--- config.mk ---
export PLATFORM = asap7
export DESIGN_NAME = icu_seq_flat
export DESIGN_NICKNAME = d
export VERILOG_FILES = /design/src/rtl/icu_seq_if.sv /design/src/rtl/icu_seq.sv /design/src/flat_wrapper.sv
export SDC_FILE = /design/constraint.sdc
export NUM_CORES = 1
export LEC_CHECK = 0
export BUFFER_PORTS_ARGS = -buffer_cell BUFx2_ASAP7_75t_R
export CAP_MARGIN = 20
export CORE_UTILIZATION = 45
export CORNER = WC
export DETAILED_ROUTE_END_ITERATION = 10
export GPL_ROUTABILITY_DRIVEN = 1
export PLACE_DENSITY = 0.76
export SYNTH_ARGS = -nofsm -noshare
export SYNTH_HDL_FRONTEND = slang
export SYNTH_SLANG_ARGS = --single-unit
--- constraint.sdc ---
# times in ps, capacitances in fF
create_clock -name i_clk -period 1150 [get_ports i_clk]
set_input_delay 115 -clock i_clk [delete_from_list [all_inputs] [get_ports i_clk]]
set_output_delay 115 -clock i_clk [all_outputs]
set_load 0.5 [all_outputs]
--- src/rtl/icu_seq_if.sv ---
// icu_seq_if: program-memory / I/O bus bundle for the icu_seq control unit.
//   pc          : address of the current instruction (driven by the sequencer)
//   instruction : 4-bit opcode read at pc
//   operand     : AW-bit operand read at pc (I/O address or jump target)
//   data_in     : W-bit I/O read data for io_addr
//   io_addr     : I/O address, equal to the current operand
//   data_out    : registered store data
//   wr_addr     : registered store address
//   write       : registered one-cycle store strobe
// master = sequencer side, slave = memory / I/O side.
interface icu_seq_if #(
    parameter int W  = 8,
    parameter int AW = 8
);
    logic [AW-1:0] pc;
    logic [3:0]    instruction;
    logic [AW-1:0] operand;
    logic [W-1:0]  data_in;
    logic [AW-1:0] io_addr;
    logic [W-1:0]  data_out;
    logic [AW-1:0] wr_addr;
    logic          write;

    modport master (
        output pc, io_addr, data_out, wr_addr, write,
        input  instruction, operand, data_in
    );

    modport slave (
        input  pc, io_addr, data_out, wr_addr, write,
        output instruction, operand, data_in
    );
endinterface

--- src/rtl/icu_seq.sv ---
// icu_seq: W-bit industrial control unit with an internal program counter
// and a D-deep return-address stack. One instruction per clock while
// i_hold is low.
//   i_clk      : clock, posedge
//   i_rst      : synchronous active-high reset (overrides i_hold)
//   i_hold     : freeze architectural state, suppress pulses
//   bus        : program memory / I/O bus (icu_seq_if.master)
//   o_rr_out   : result register
//   o_flag_o   : pulse, NOPO executed
//   o_flag_f   : pulse, NOPF executed
//   o_stk_ovf  : sticky, JMP with full stack
//   o_stk_unf  : sticky, RTN with empty stack
module icu_seq #(
    parameter int W  = 8,
    parameter int AW = 8,
    parameter int D  = 4
) (
    input  logic         i_clk,
    input  logic         i_rst,
    input  logic         i_hold,
    icu_seq_if.master    bus,
    output logic [W-1:0] o_rr_out,
    output logic         o_flag_o,
    output logic         o_flag_f,
    output logic         o_stk_ovf,
    output logic         o_stk_unf
);
    localparam logic [3:0] OP_NOPO = 4'h0;
    localparam logic [3:0] OP_LD   = 4'h1;
    localparam logic [3:0] OP_LDC  = 4'h2;
    localparam logic [3:0] OP_AND  = 4'h3;
    localparam logic [3:0] OP_ANDC = 4'h4;
    localparam logic [3:0] OP_OR   = 4'h5;
    localparam logic [3:0] OP_ORC  = 4'h6;
    localparam logic [3:0] OP_XNOR = 4'h7;
    localparam logic [3:0] OP_STO  = 4'h8;
    localparam logic [3:0] OP_STOC = 4'h9;
    localparam logic [3:0] OP_IEN  = 4'hA;
    localparam logic [3:0] OP_OEN  = 4'hB;
    localparam logic [3:0] OP_JMP  = 4'hC;
    localparam logic [3:0] OP_RTN  = 4'hD;
    localparam logic [3:0] OP_SKZ  = 4'hE;
    localparam logic [3:0] OP_NOPF = 4'hF;

    // sp counts 0..D inclusive; the stack index only needs to reach D-1
    localparam int SPW = $clog2(D + 1);
    localparam int IW  = (D > 1) ? $clog2(D) : 1;

    logic [AW-1:0]  r_pc;
    logic [W-1:0]   r_rr;
    logic           r_ien;
    logic           r_oen;
    logic           r_skip;
    logic [SPW-1:0] r_sp;
    logic [AW-1:0]  r_stack [D];
    logic [W-1:0]   r_data_out;
    logic [AW-1:0]  r_wr_addr;
    logic           r_write;
    logic           r_flag_o;
    logic           r_flag_f;
    logic           r_ovf;
    logic           r_unf;

    logic [W-1:0]   w_dm;
    logic [AW-1:0]  w_pc_inc;
    logic [SPW-1:0] w_sp_dec;
    logic [IW-1:0]  w_push_idx;
    logic [IW-1:0]  w_pop_idx;
    logic           w_full;
    logic           w_empty;
    logic           w_exec;

    assign w_dm       = bus.data_in & {W{r_ien}};
    assign w_pc_inc   = r_pc + AW'(1);
    assign w_sp_dec   = r_sp - SPW'(1);
    assign w_push_idx = r_sp[IW-1:0];
    assign w_pop_idx  = w_sp_dec[IW-1:0];
    assign w_full     = (r_sp == SPW'(D));
    assign w_empty    = (r_sp == '0);
    assign w_exec     = !i_hold && !r_skip;

    always_ff @(posedge i_clk) begin
        if (i_rst) begin
            r_pc       <= '0;
            r_rr       <= '0;
            r_ien      <= 1'b0;
            r_oen      <= 1'b0;
            r_skip     <= 1'b0;
            r_sp       <= '0;
            r_data_out <= '0;
            r_wr_addr  <= '0;
            r_write    <= 1'b0;
            r_flag_o   <= 1'b0;
            r_flag_f   <= 1'b0;
            r_ovf      <= 1'b0;
            r_unf      <= 1'b0;
        end else begin
            // pulses default low, including hold cycles
            r_write  <= 1'b0;
            r_flag_o <= 1'b0;
            r_flag_f <= 1'b0;
            if (!i_hold) begin
                r_pc <= w_pc_inc;
                if (r_skip) begin
                    r_skip <= 1'b0;
                end else begin
                    case (bus.instruction)
                        OP_NOPO: r_flag_o <= 1'b1;
                        OP_LD:   r_rr <= w_dm;
                        OP_LDC:  r_rr <= ~w_dm;
                        OP_AND:  r_rr <= r_rr & w_dm;
                        OP_ANDC: r_rr <= r_rr & ~w_dm;
                        OP_OR:   r_rr <= r_rr | w_dm;
                        OP_ORC:  r_rr <= r_rr | ~w_dm;
                        OP_XNOR: r_rr <= ~(r_rr ^ w_dm);
                        OP_STO, OP_STOC: begin
                            if (r_oen) begin
                                r_write    <= 1'b1;
                                r_data_out <= (bus.instruction == OP_STOC) ? ~r_rr : r_rr;
                                r_wr_addr  <= bus.operand;
                            end
                        end
                        OP_IEN:  r_ien <= bus.data_in[0];
                        OP_OEN:  r_oen <= w_dm[0];
                        OP_JMP: begin
                            if (!w_full) r_sp  <= r_sp + SPW'(1);
                            else         r_ovf <= 1'b1;
                            r_pc <= bus.operand;
                        end
                        OP_RTN: begin
                            if (!w_empty) begin
                                r_sp <= w_sp_dec;
                                r_pc <= r_stack[w_pop_idx];
                            end else begin
                                r_pc  <= '0;
                                r_unf <= 1'b1;
                            end
                            // the instruction after a return is always discarded
                            r_skip <= 1'b1;
                        end
                        OP_SKZ:  if (r_rr == '0) r_skip <= 1'b1;
                        OP_NOPF: r_flag_f <= 1'b1;
                        default: ;
                    endcase
                end
            end
        end
    end

    // Stack contents survive reset; only sp is cleared.
    always_ff @(posedge i_clk) begin
        if (!i_rst && w_exec && bus.instruction == OP_JMP && !w_full)
            r_stack[w_push_idx] <= w_pc_inc;
    end

    assign bus.pc       = r_pc;
    assign bus.io_addr  = bus.operand;
    assign bus.data_out = r_data_out;
    assign bus.wr_addr  = r_wr_addr;
    assign bus.write    = r_write;
    assign o_rr_out     = r_rr;
    assign o_flag_o     = r_flag_o;
    assign o_flag_f     = r_flag_f;
    assign o_stk_ovf    = r_ovf;
    assign o_stk_unf    = r_unf;
endmodule

--- src/flat_wrapper.sv ---
// flat-port wrapper written by rule: the top's interface ports become plain ports
module icu_seq_flat 
#(
    parameter int W  = 8,
    parameter int AW = 8,
    parameter int D  = 4
)
  (i_clk, i_rst, i_hold, o_rr_out, o_flag_o, o_flag_f, o_stk_ovf, o_stk_unf, bus_pc, bus_io_addr, bus_data_out, bus_wr_addr, bus_write, bus_instruction, bus_operand, bus_data_in);
  icu_seq_if #(.W(W), .AW(AW)) bus_i ();
  input  logic i_clk;
  input  logic i_rst;
  input  logic i_hold;
  output logic [W-1:0] o_rr_out;
  output logic o_flag_o;
  output logic o_flag_f;
  output logic o_stk_ovf;
  output logic o_stk_unf;
  output wire logic [$bits(bus_i.pc)-1:0] bus_pc;
  output wire logic [$bits(bus_i.io_addr)-1:0] bus_io_addr;
  output wire logic [$bits(bus_i.data_out)-1:0] bus_data_out;
  output wire logic [$bits(bus_i.wr_addr)-1:0] bus_wr_addr;
  output wire logic [$bits(bus_i.write)-1:0] bus_write;
  input wire logic [$bits(bus_i.instruction)-1:0] bus_instruction;
  input wire logic [$bits(bus_i.operand)-1:0] bus_operand;
  input wire logic [$bits(bus_i.data_in)-1:0] bus_data_in;
  assign bus_pc = bus_i.pc;
  assign bus_io_addr = bus_i.io_addr;
  assign bus_data_out = bus_i.data_out;
  assign bus_wr_addr = bus_i.wr_addr;
  assign bus_write = bus_i.write;
  assign bus_i.instruction = bus_instruction;
  assign bus_i.operand = bus_operand;
  assign bus_i.data_in = bus_data_in;
  icu_seq #(.W(W), .AW(AW), .D(D)) u_core (.i_clk(i_clk), .i_rst(i_rst), .i_hold(i_hold), .bus(bus_i), .o_rr_out(o_rr_out), .o_flag_o(o_flag_o), .o_flag_f(o_flag_f), .o_stk_ovf(o_stk_ovf), .o_stk_unf(o_stk_unf));
endmodule
==> results of run 1 <==
==> Yosys cell counts (3+ instances only) <==
master	count
BUFx2	54
NAND2x1	75
OR3x1	11
AO21x1	34
BUFx6f	7
AND2x2	13
OA211x2	32
NOR2x1	5
OR5x1	5
OA21x2	56
AND4x1	8
BUFx12f	3
AOI21x1	11
OR2x2	13
DFFHQNx1	75
OAI21x1	16
AO32x1	16
BUFx3	6
AND3x1	10
AO22x1	7
XNOR2x2	14
INVx1	59
==> state kept, by name, summed over array words and instances, names as in the netlist <==
signal	count
u_core.o_flag_o	1
u_core.r_ien	1
u_core.bus.data_out	8
u_core.o_stk_ovf	1
u_core.r_oen	1
u_core.r_stack	32
u_core.r_skip	1
u_core.bus.wr_addr	8
u_core.o_stk_unf	1
u_core.bus.pc	8
u_core.o_rr_out	8
u_core.r_sp	3
u_core.o_flag_f	1
u_core.bus.write	1
==> cells by family after synthesis <==
group,after synthesis,share of synthesized area
buf+inv,131,0.137
flops,75,0.335
compound gates,177,0.295
xor+xnor,15,0.0369
simple gates,142,0.196
==> path summary, 6_finish.rpt <==
| path | end | from | slack [ps] |
|---|---|---|---|
| max | u_core.r_stack[1][3] | u_core.r_sp[1] | 652 |
| min | u_core.r_sp[2] | i_rst | 60 |
| max reg2reg | u_core.r_stack[1][3] | u_core.r_sp[1] | 652 |
| min reg2reg | u_core.r_stack[2][1] | u_core.r_stack[2][1] | 98 |
==> stage by stage <==
| step | cell area, sq um | hold slack [ps] | total power, W | setup WS (ps) | std cells |
|---|---|---|---|---|---|
| after global placement | 66.6 | 98.6 | 0.0000932 | 587 | 627 |
| after floorplan | 65.2 | 93.6 | 0.0000901 | 696 | 540 |
| after detailed placement | 66.6 | 97.8 | 0.0000936 | 575 | 627 |
| final | 68.8 | 60.2 | 0.000138 | 652 | 643 |
| after CTS | 68.8 | 56.1 | 0.000138 | 659 | 643 |
| after global routing | 68.8 | 55.5 | 0.000141 | 636 | 643 |
==> power breakdown <==
part           total [W]  switching [W]  internal [W]
logic          0.0000224     0.00000963     0.0000121
registers      0.0000689     0.00000351     0.0000651
clock network  0.0000465      0.0000237     0.0000228
==> area by class of cell <==
cell class | instances | area, sq um
clock inverters | 5 | 0.685
repair buffers | 69 | 5.03
clock buffers | 11 | 1.56
flip-flops and latches | 75 | 21.9
inverters | 61 | 2.70
well taps | 88 | 2.57
fillers | 701 | 73.6
multi-input cells | 334 | 34.4
==> per-layer routing <==
| metal | share of wire | global-route usage | vias up |
|---|---|---|---|
| M1 | - | - | 1823 |
| M6 | 0 | 0 | 0 |
| M2 | 0.39 | 0.178 | 2473 |
| M5 | 0.028 | 0.0205 | 0 |
| M7 | 0 | 0 | - |
| M3 | 0.51 | 0.168 | 220 |
| M4 | 0.069 | 0.0237 | 52 |
==> metrics.cfg, run 1 <==
[min_path]
worstHoldPathCells = 2
hold_path_class = input port to flip-flop

[critical_path]
cp.depth = 4
end_kind = flip-flop
slowest_delay_ps = 184
cp.arrival_ps = 571
reg2reg_depth = 4
worstSetupStartpointType = flip-flop
cp_max_fo = 33
path_class = flip-flop to flip-flop
path_cells = INVx2 > OR3x1 > NAND2x1 > OA21x2
cp_data_required_time_ps = 1223
path_buf_inv = 1
cp_slowest_cell = DFFHQNx2
crit_family = flip-flops

[yosys]
synth_seq_area_share = 0.335
synth.area.top_cells = DFFHQNx1 (34%), NAND2x1 (10%), OA21x2 (8.8%)
synthCells = 540
ys.flop_type = DFFHQNx1
ys_ff_latch = 75
avgSynthCellArea_sq_um = 0.121
ys_types = 30
synth_warnings = 1
synth_nets = 563
netlist_area_sq_um = 65.2
async_flop_share = 0
yosys.area.top_type = DFFHQNx1
synth_top_area_frac = 0.335

[floorplan]
die_width_um = 14.0
core.rowCount = 44
die_h_um = 14.0
dieArea_sq_um = 197
fp.coreArea_sq_um = 142
initial_utilization = 0.458
pin_count = 68

[routing]
routedWlPerCell_um = 2.00
m3WireLength_um = 657
drc = 0
wl_m2_um = 502
routed_wl_um = 1290
vias = 4568
initialDrtViolationCount = 186
dr.pass1.iters = 4
wl_m4_um = 89
routed_via_density = 7.10
detail-route-antenna-nets = 0

[cts]
max-clock-path-buffers = 2
ctsResizeCount = 0
hold_buffers = 0
clk_latency_ps = 96
cts_inserted_buffers = 9
cts_max_level = 3
cts-root-buf = BUFx4
cts_tree = done
cts_setup_buffers = 0
cts_sinks = 75
clk_pin_slew_ps = 37

[layout]
final_cell_mix = NAND2x1 (75), DFFHQNx1 (74), BUFx2 (69)
drive_gt1_frac = 0.395
area_growth_pct = 5.50
layout_commonest_cell = NAND2x1
utilization = 0.483
antennaDiodeCount = 0
finalNetCount = 573

[timing]
min_period_over_period = 0.433
finClkSkew_ps = 8.52
period_minus_slack_ps = 498
drv_slew = 0
worstMarginPinSlew_ps = 228
fmax_mhz = 2010
rsz0062_at_grt = no
relSlewSlack = 0.288
setup_viol = 0
finalSetupTns_ps = 0
hold_viol_final = 0

[placement]
place_congestion = 0.569
io_buffer_count = 67
detailed_place_hpwl_um = 933

[power_and_ir_drop]
leakagePower_nw = 898
p_per_area_nw_per_um2 = 2000
vdd_drop_max_mv = 0.753

[global_routing]
grt_max_degree = 34
grt_pass1_wl_um = 2060
grt_use_total = 0.0805
first_global_vias = 4390
grt_remaining_overflow = 0

[flow_run]
max_cap_violations = 0

[outcome]
outcome = completed

Power figures use the tool's default switching activity.
==> run 2: changes to the inputs <==
Settings changed: PLACE_DENSITY 0.76 to 0.79.
Clock period 1150 ps to 430 ps, I/O delays scaled along.
==> run 2 against run 1 <==
  * Count of clock-buffer cells in the layout rose by 2
  * Design area rose by 3.0%
  * Sequential power rose to 2.7 times the previous value
  * Largest cell class unchanged
  * Register-to-register slack got worse by 630 ps
  * Worst hold slack got worse by 46 ps
  * Global-route usage rose by 0.22 points
  * Clock power rose by 130%
  * First-iteration DRC count fell by 33%
  * Fmax rose by 22%
  * Power rose to 2.6 times the previous value
  * Worst setup slack got worse by 630 ps
  * Flip-flop and latch count did not move
==> metrics.cfg, run 2 (synthesized netlist as in run 1, its figures left out) <==
[outcome]
outcome = completed

[layout]
final_cell_mix = BUFx2 (93), NAND2x1 (75), DFFHQNx1 (74)
ff_latch_area_sq_um = 21.9  ; unchanged
top_register = u_core.r_stack
fillCellCount = 701  ; unchanged
finalNetCount = 605  ; +5.6%
layout_commonest_cell = BUFx2
antennaDiodeCount = 0  ; unchanged
drive_gt1_frac = 0.428  ; +0.0330
multi_input_area_sq_um = 34.4  ; unchanged
utilization = 0.498  ; +0.0145
largest_reg_flops = 32  ; unchanged
area_growth_pct = 8.67

[cts]
clk_latency_ps = 95  ; -2 ps
max-clock-path-buffers = 2  ; unchanged
cts_tree = done
cts_sinks = 75  ; unchanged
cts_max_level = 3  ; unchanged
cts-root-buf = BUFx4
clk_pin_slew_ps = 35  ; -2 ps
cts_inserted_buffers = 9  ; unchanged
cts_setup_buffers = 0  ; unchanged

[timing]
relSlewSlack = 0.608  ; +0.319
hold_viol_final = 0  ; unchanged
fmax_mhz = 2450  ; +22%
finClkSkew_ps = 6.61  ; -1.91 ps
setup_viol = 0  ; unchanged
drv_slew = 0  ; unchanged
min_period_over_period = 0.950  ; +0.517
setup_ws_ps = 21.6  ; -631 ps
worstMarginPinSlew_ps = 126  ; -102 ps
period_minus_slack_ps = 408  ; -89.1 ps
whs_ps = 13.9  ; -46.3 ps
finalSetupTns_ps = 0  ; unchanged
rsz0062_at_grt = no

[floorplan]
dieArea_sq_um = 197  ; unchanged
die_width_um = 14.0  ; unchanged
pin_count = 68  ; unchanged
fp.coreArea_sq_um = 142  ; unchanged
core.rowCount = 44  ; unchanged
die_h_um = 14.0  ; unchanged
initial_utilization = 0.458  ; unchanged

[min_path]
worstHoldPathCells = 3  ; +1
min_to = u_core.r_sp[2]
hold_path_class = input port to flip-flop
hp-start = i_rst

[critical_path]
rrSetupSlack_ps = 22  ; -631 ps
end_kind = flip-flop
slowest_delay_ps = 104  ; -81 ps
cp_max_fo = 16  ; -52%
cp.arrival_ps = 485  ; -86 ps
cp_data_required_time_ps = 506  ; -717 ps
path_buf_inv = 2  ; +1
path_class = flip-flop to flip-flop
cp_slowest_cell = DFFHQNx1
reg2reg_depth = 6  ; +2
cp.depth = 6  ; +2
crit_family = simple AND/OR/NAND/NOR gates
worstSetupStartpointType = flip-flop
r2r_start = u_core.r_skip
path_cells = INVx1 > OR5x1 > OR3x1 > BUFx3 > NAND2x1 > OA21x2
r2r-end = u_core.r_stack[1][7]

[global_routing]
grt_max_degree = 34  ; unchanged
grt_use_total = 0.0827  ; +0.00217
first_global_vias = 4387  ; -0.068%
grt_pass1_wl_um = 2090  ; +1.5%
grt_remaining_overflow = 0  ; unchanged

[routing]
routed_wl_um = 1330  ; +3.1%
drc = 0  ; unchanged
routed_via_density = 7.04  ; -0.88%
initialDrtViolationCount = 125  ; -33%
detail-route-antenna-nets = 0  ; unchanged
dr.pass1.iters = 4  ; unchanged
routedWlPerCell_um = 1.96  ; -1.8%
vias = 4753  ; +4.0%

[placement]
place_congestion = 0.584  ; +2.6%
detailed_place_hpwl_um = 983  ; +5.3%
io_buffer_count = 67  ; unchanged
pre_cts_slack_ps = 20.8  ; -555 ps

[power_and_ir_drop]
leakagePower_nw = 938  ; +4.5%
p_per_area_nw_per_um2 = 4970  ; +150%
vdd_drop_max_mv = 1.50  ; +100%

[flow_run]
max_cap_violations = 0  ; unchanged

[run 2: cell count changes in the layout (fill, tap and decap cells not counted), sizes merged]
cell | before | now
INV | 65 | 64
BUF | 80 | 114
CKINVDC | 1 | 0
[run 2: what timing repair did]
| item | 4_1_cts | 5_1_grt |
|---|---|---|
| hold buffers | 4 | 5 |
| resized for setup | 0 | 0 |
| endpoints found under the setup margin | 0 | 0 |
| endpoints found under the hold margin | 4 | 5 |
[run 2: layer usage]
| layer | track usage | wire length (um) | up-vias |
|---|---|---|---|
| M3 | 0.167 | 657 | 311 |
| M2 | 0.183 | 493 | 2504 |
| M7 | 0 | 0 | - |
| M6 | 0 | 0 | 0 |
| M5 | 0.0270 | 43 | 0 |
| M1 | - | - | 1887 |
| M4 | 0.0253 | 130 | 51 |
[run 2: power by group]
group / switching, W / internal (W)
registers: 0.00000809 / 0.000175
clock network: 0.0000575 / 0.0000491
logic: 0.0000278 / 0.0000346
[run 2: worst max path at each step]
stage | startpoint | to | slack (ps)
finish | u_core.r_skip | u_core.r_stack[1][7] | 22
global placement | bus_instruction[1] | u_core.r_stack[2][7] | 29
global route | u_core.r_skip | u_core.r_stack[1][7] | 9
floorplan | u_core.r_skip | u_core.r_stack[3][5] | 14
CTS | u_core.r_skip | u_core.r_stack[1][7] | 25
detailed placement | bus_instruction[1] | u_core.r_stack[2][0] | 21
[run 2: through the flow]
| stage | power (W) | instance area (sq um) | std cells |
|---|---|---|---|
| 4_1_cts | 0.000352 | 70.5 | 670 |
| 5_1_grt | 0.000362 | 70.9 | 675 |
| 6_report | 0.000353 | 70.9 | 675 |
| 3_5_place_dp | 0.000251 | 68.6 | 650 |
| 3_3_place_gp | 0.000250 | 68.6 | 650 |
| 2_1_floorplan | 0.000239 | 65.2 | 540 |
[run 2: worst reg2reg max path, stage by stage (launching register included)]
cell,delay (ps)
DFFHQNx1,104
INVx1,32
OR5x1,87
OR3x1,51
BUFx3,51
NAND2x1,32
OA21x2,35
[run 2: layout make-up]
class	count	share of cell area
Sequential cell	75	0.309
Tap cell	88	0.0362
Multi-Input combinational cell	334	0.485
Inverter	61	0.0380
Timing Repair Buffer	101	0.108
Clock inverter	3	0.00308
Clock buffer	13	0.0208
==> run 3: changes to the inputs <==
Settings changed: ABC_AREA from default to 1, CELL_PAD_IN_SITES_DETAIL_PLACEMENT from default to 1, CELL_PAD_IN_SITES_GLOBAL_PLACEMENT from default to 1, CORE_UTILIZATION 45 to 42, PLACE_DENSITY 0.79 to 0.89.
==> run 3 against run 2 <==
  * Flip-flop and latch count is the same
  * Clock power grew 43%
  * Core utilization shrank 1.4 points
  * Clock skew grew 0.084 ps
  * Sequential share of layout area shrank 1.9 points
  * Critical path depth grew 1
  * First-iteration DRC count shrank 23%
  * Synthesized cell count shrank 1.5%
  * Non-clock buffer count grew 2
  * Global-route usage grew 0.76 points
  * Design area grew 6.6%
  * Worst setup slack gained 20 ps
  * Highest routed layer unchanged
==> metrics.cfg, run 3 <==
[global_routing]
grt_use_total = 0.0903  ; +0.00757
grt_pass1_wl_um = 2440  ; +17%
grt_remaining_overflow = 0  ; unchanged
first_global_vias = 4908  ; +12%
grt_max_degree = 28  ; -18%

[yosys]
netlist_area_sq_um = 66.8  ; +2.4%
ys.flop_type = DFFHQNx1
synth_seq_area_share = 0.327  ; -0.00783
synth.area.top_cells = DFFHQNx1 (33%), NOR2x1 (6.7%), AOI21x1 (6.6%)
yosys.area.top_type = DFFHQNx1
synthCells = 532  ; -1.5%
async_flop_share = 0  ; unchanged
avgSynthCellArea_sq_um = 0.126  ; +3.9%
ys_types = 36  ; +20%
synth_top_area_frac = 0.327  ; -0.00783
ys_ff_latch = 75  ; unchanged
ys_top_cells_by_count = DFFHQNx1 (75), INVx1 (69), NOR2x1 (51)
synth_nets = 555  ; -1.4%
synth_most_common_cell = DFFHQNx1
synth_warnings = 1  ; unchanged

[floorplan]
pin_count = 68  ; unchanged
initial_utilization = 0.428  ; -0.0306
fp.coreArea_sq_um = 156  ; +9.7%
core.rowCount = 46  ; +4.5%
die_h_um = 14.6  ; +4.1%
dieArea_sq_um = 213  ; +8.3%
die_width_um = 14.6  ; +4.1%

[cts]
cts_inserted_buffers = 9  ; unchanged
cts-root-buf = BUFx4
ctsResizeCount = 0  ; unchanged
clk_latency_ps = 94  ; about the same
clk_pin_slew_ps = 40  ; +4 ps
cts_max_level = 3  ; unchanged
cts_tree = done
max-clock-path-buffers = 2  ; unchanged
cts_setup_buffers = 0  ; unchanged
cts_sinks = 75  ; unchanged

[layout]
layout_commonest_cell = BUFx2
largest_reg_flops = 32  ; unchanged
area_growth_pct = 13.1
fillCellCount = 1068  ; +52%
finalNetCount = 637  ; +5.3%
top_register = u_core.r_stack
antennaDiodeCount = 0  ; unchanged
drive_gt1_frac = 0.373  ; -0.0544
final_cell_mix = BUFx2 (101), DFFHQNx1 (75), INVx1 (69)

[routing]
m3WireLength_um = 810  ; +23%
dr.pass1.iters = 3  ; -1
highest_layer = M5
initialDrtViolationCount = 96  ; -23%
routed_wl_um = 1520  ; +15%
routedWlPerCell_um = 2.14  ; +9.1%
vias = 4809  ; +1.2%
routed_via_density = 6.76  ; -3.9%
wl_m2_um = 543  ; +10%
wl_m4_um = 118  ; -9.2%
drc = 0  ; unchanged
detail-route-antenna-nets = 0  ; unchanged

[placement]
place_congestion = 0.541  ; -7.4%
io_buffer_count = 67  ; unchanged
detailed_place_hpwl_um = 1160  ; +18%

[outcome]
outcome = completed

[critical_path]
path_class = flip-flop to flip-flop
cp_slowest_cell = DFFHQNx1
worstSetupStartpointType = flip-flop
path_cells = NAND2x2 > NOR2x2 > INVx2 > NAND2x2 > AOI21x1 > OAI21x1 > AOI21x1
cp_max_fo = 8  ; -8
end_kind = flip-flop
path_buf_inv = 1  ; -1
crit_family = simple AND/OR/NAND/NOR gates
cp_data_required_time_ps = 503  ; -3 ps
slowest_delay_ps = 122  ; +18 ps
cp.arrival_ps = 461  ; -24 ps

[timing]
setup_viol = 0  ; unchanged
hold_viol_final = 0  ; unchanged
rsz0062_at_grt = no
whs_ps = 7.76  ; -6.10 ps
worstMarginPinSlew_ps = 166  ; +40.8 ps
relSlewSlack = 0.480  ; -0.128
period_minus_slack_ps = 388  ; -20.5 ps
drv_slew = 0  ; unchanged
finalSetupTns_ps = 0  ; unchanged
fmax_mhz = 2580  ; +5.3%
finClkSkew_ps = 6.70  ; +0.0835 ps
min_period_over_period = 0.902  ; -0.0476

[power_and_ir_drop]
power_w = 0.000400  ; +14%
p_per_area_nw_per_um2 = 5300  ; +6.5%
vdd_drop_max_mv = 2.14  ; +42%
leakagePower_nw = 980  ; +4.5%

[flow_run]
max_cap_violations = 0  ; unchanged

[min_path]
hold_path_class = input port to flip-flop

## run 3: cell types whose count changed after synthesis, sizes merged, moves of 14 or more
cell   delta
NOR2     +56
BUF      -38
INV      +22
XNOR2    -14
AOI21    +27
OAI21    +22
NAND2    -38
OA211    -30
AO32     -15
OA21     -16
## run 3: per-stage QoR
step / utilization / worst slack, ps / std cells / instance area (sq um)
after detailed placement: 0.459 / 47.0 / 678 / 71.8
after CTS: 0.483 / 39.5 / 710 / 75.5
after floorplan: - / 60.4 / 532 / 66.8
after global routing: 0.484 / 25.9 / 711 / 75.6
final: 0.484 / 42.0 / 711 / 75.6
after global placement: 0.459 / 54.5 / 678 / 71.8
## run 3: power by group
part           internal (W)  switching, W  total [W]
registers          0.000175    0.00000733   0.000182
clock network     0.0000906     0.0000620   0.000153
logic             0.0000290     0.0000358  0.0000656
## run 3: path summary, 6_finish.rpt
path	startpoint	cells after the start	slack, ps	end
hold reg to reg	u_core.r_stack[1][7]	1	78	u_core.r_stack[1][7]
setup reg to reg	u_core.r_sp[1]	7	42	u_core.bus.pc[5]
hold / removal	bus_data_in[6]	5	8	u_core.o_rr_out[6]
setup / recovery	u_core.r_sp[1]	7	42	u_core.bus.pc[5]
## run 3: final cells by class
cell class / count / area (sq um) / area share
flip-flops and latches: 75 / 21.9 / 0.289
inverters: 83 / 4.02 / 0.0532
multi-input cells: 342 / 36.9 / 0.488
well taps: 92 / 2.68 / 0.0355
clock buffers: 14 / 2.41 / 0.0318
repair buffers: 103 / 7.54 / 0.0997
clock inverters: 2 / 0.175 / 0.00231
## run 3: metal layers
metal  global-route usage  vias up
M1                      -     1889
M2                  0.182     2657
M3                  0.197      211
M4                 0.0269       52
M5                 0.0284        0
M6                      0        0
M7                      0        -
## run 3: kinds of logic (layout without fill, tap and decap cells)
logic type / after synthesis / after routing / synth area share
buffers and inverters: 115 / 202 / 0.120
flip-flops: 75 / 75 / 0.327
XOR/XNOR: 14 / 14 / 0.0336
AO/OA/AOI/OAI: 185 / 185 / 0.304
AND/OR/NAND/NOR: 143 / 143 / 0.215
## run 3: repair_timing
item,4_1_cts,5_1_grt
hold buffers,16,1
endpoints found under the setup margin,0,0
endpoints found under the hold margin,16,1
## run 3: worst register-to-register path: cells and delay by family (launching register included)
kind | cells | stage delay (ps)
flip-flops | 1 | 122
AO/OA/AOI/OAI | 3 | 82
buffers and inverters | 1 | 30
AND/OR/NAND/NOR | 3 | 134
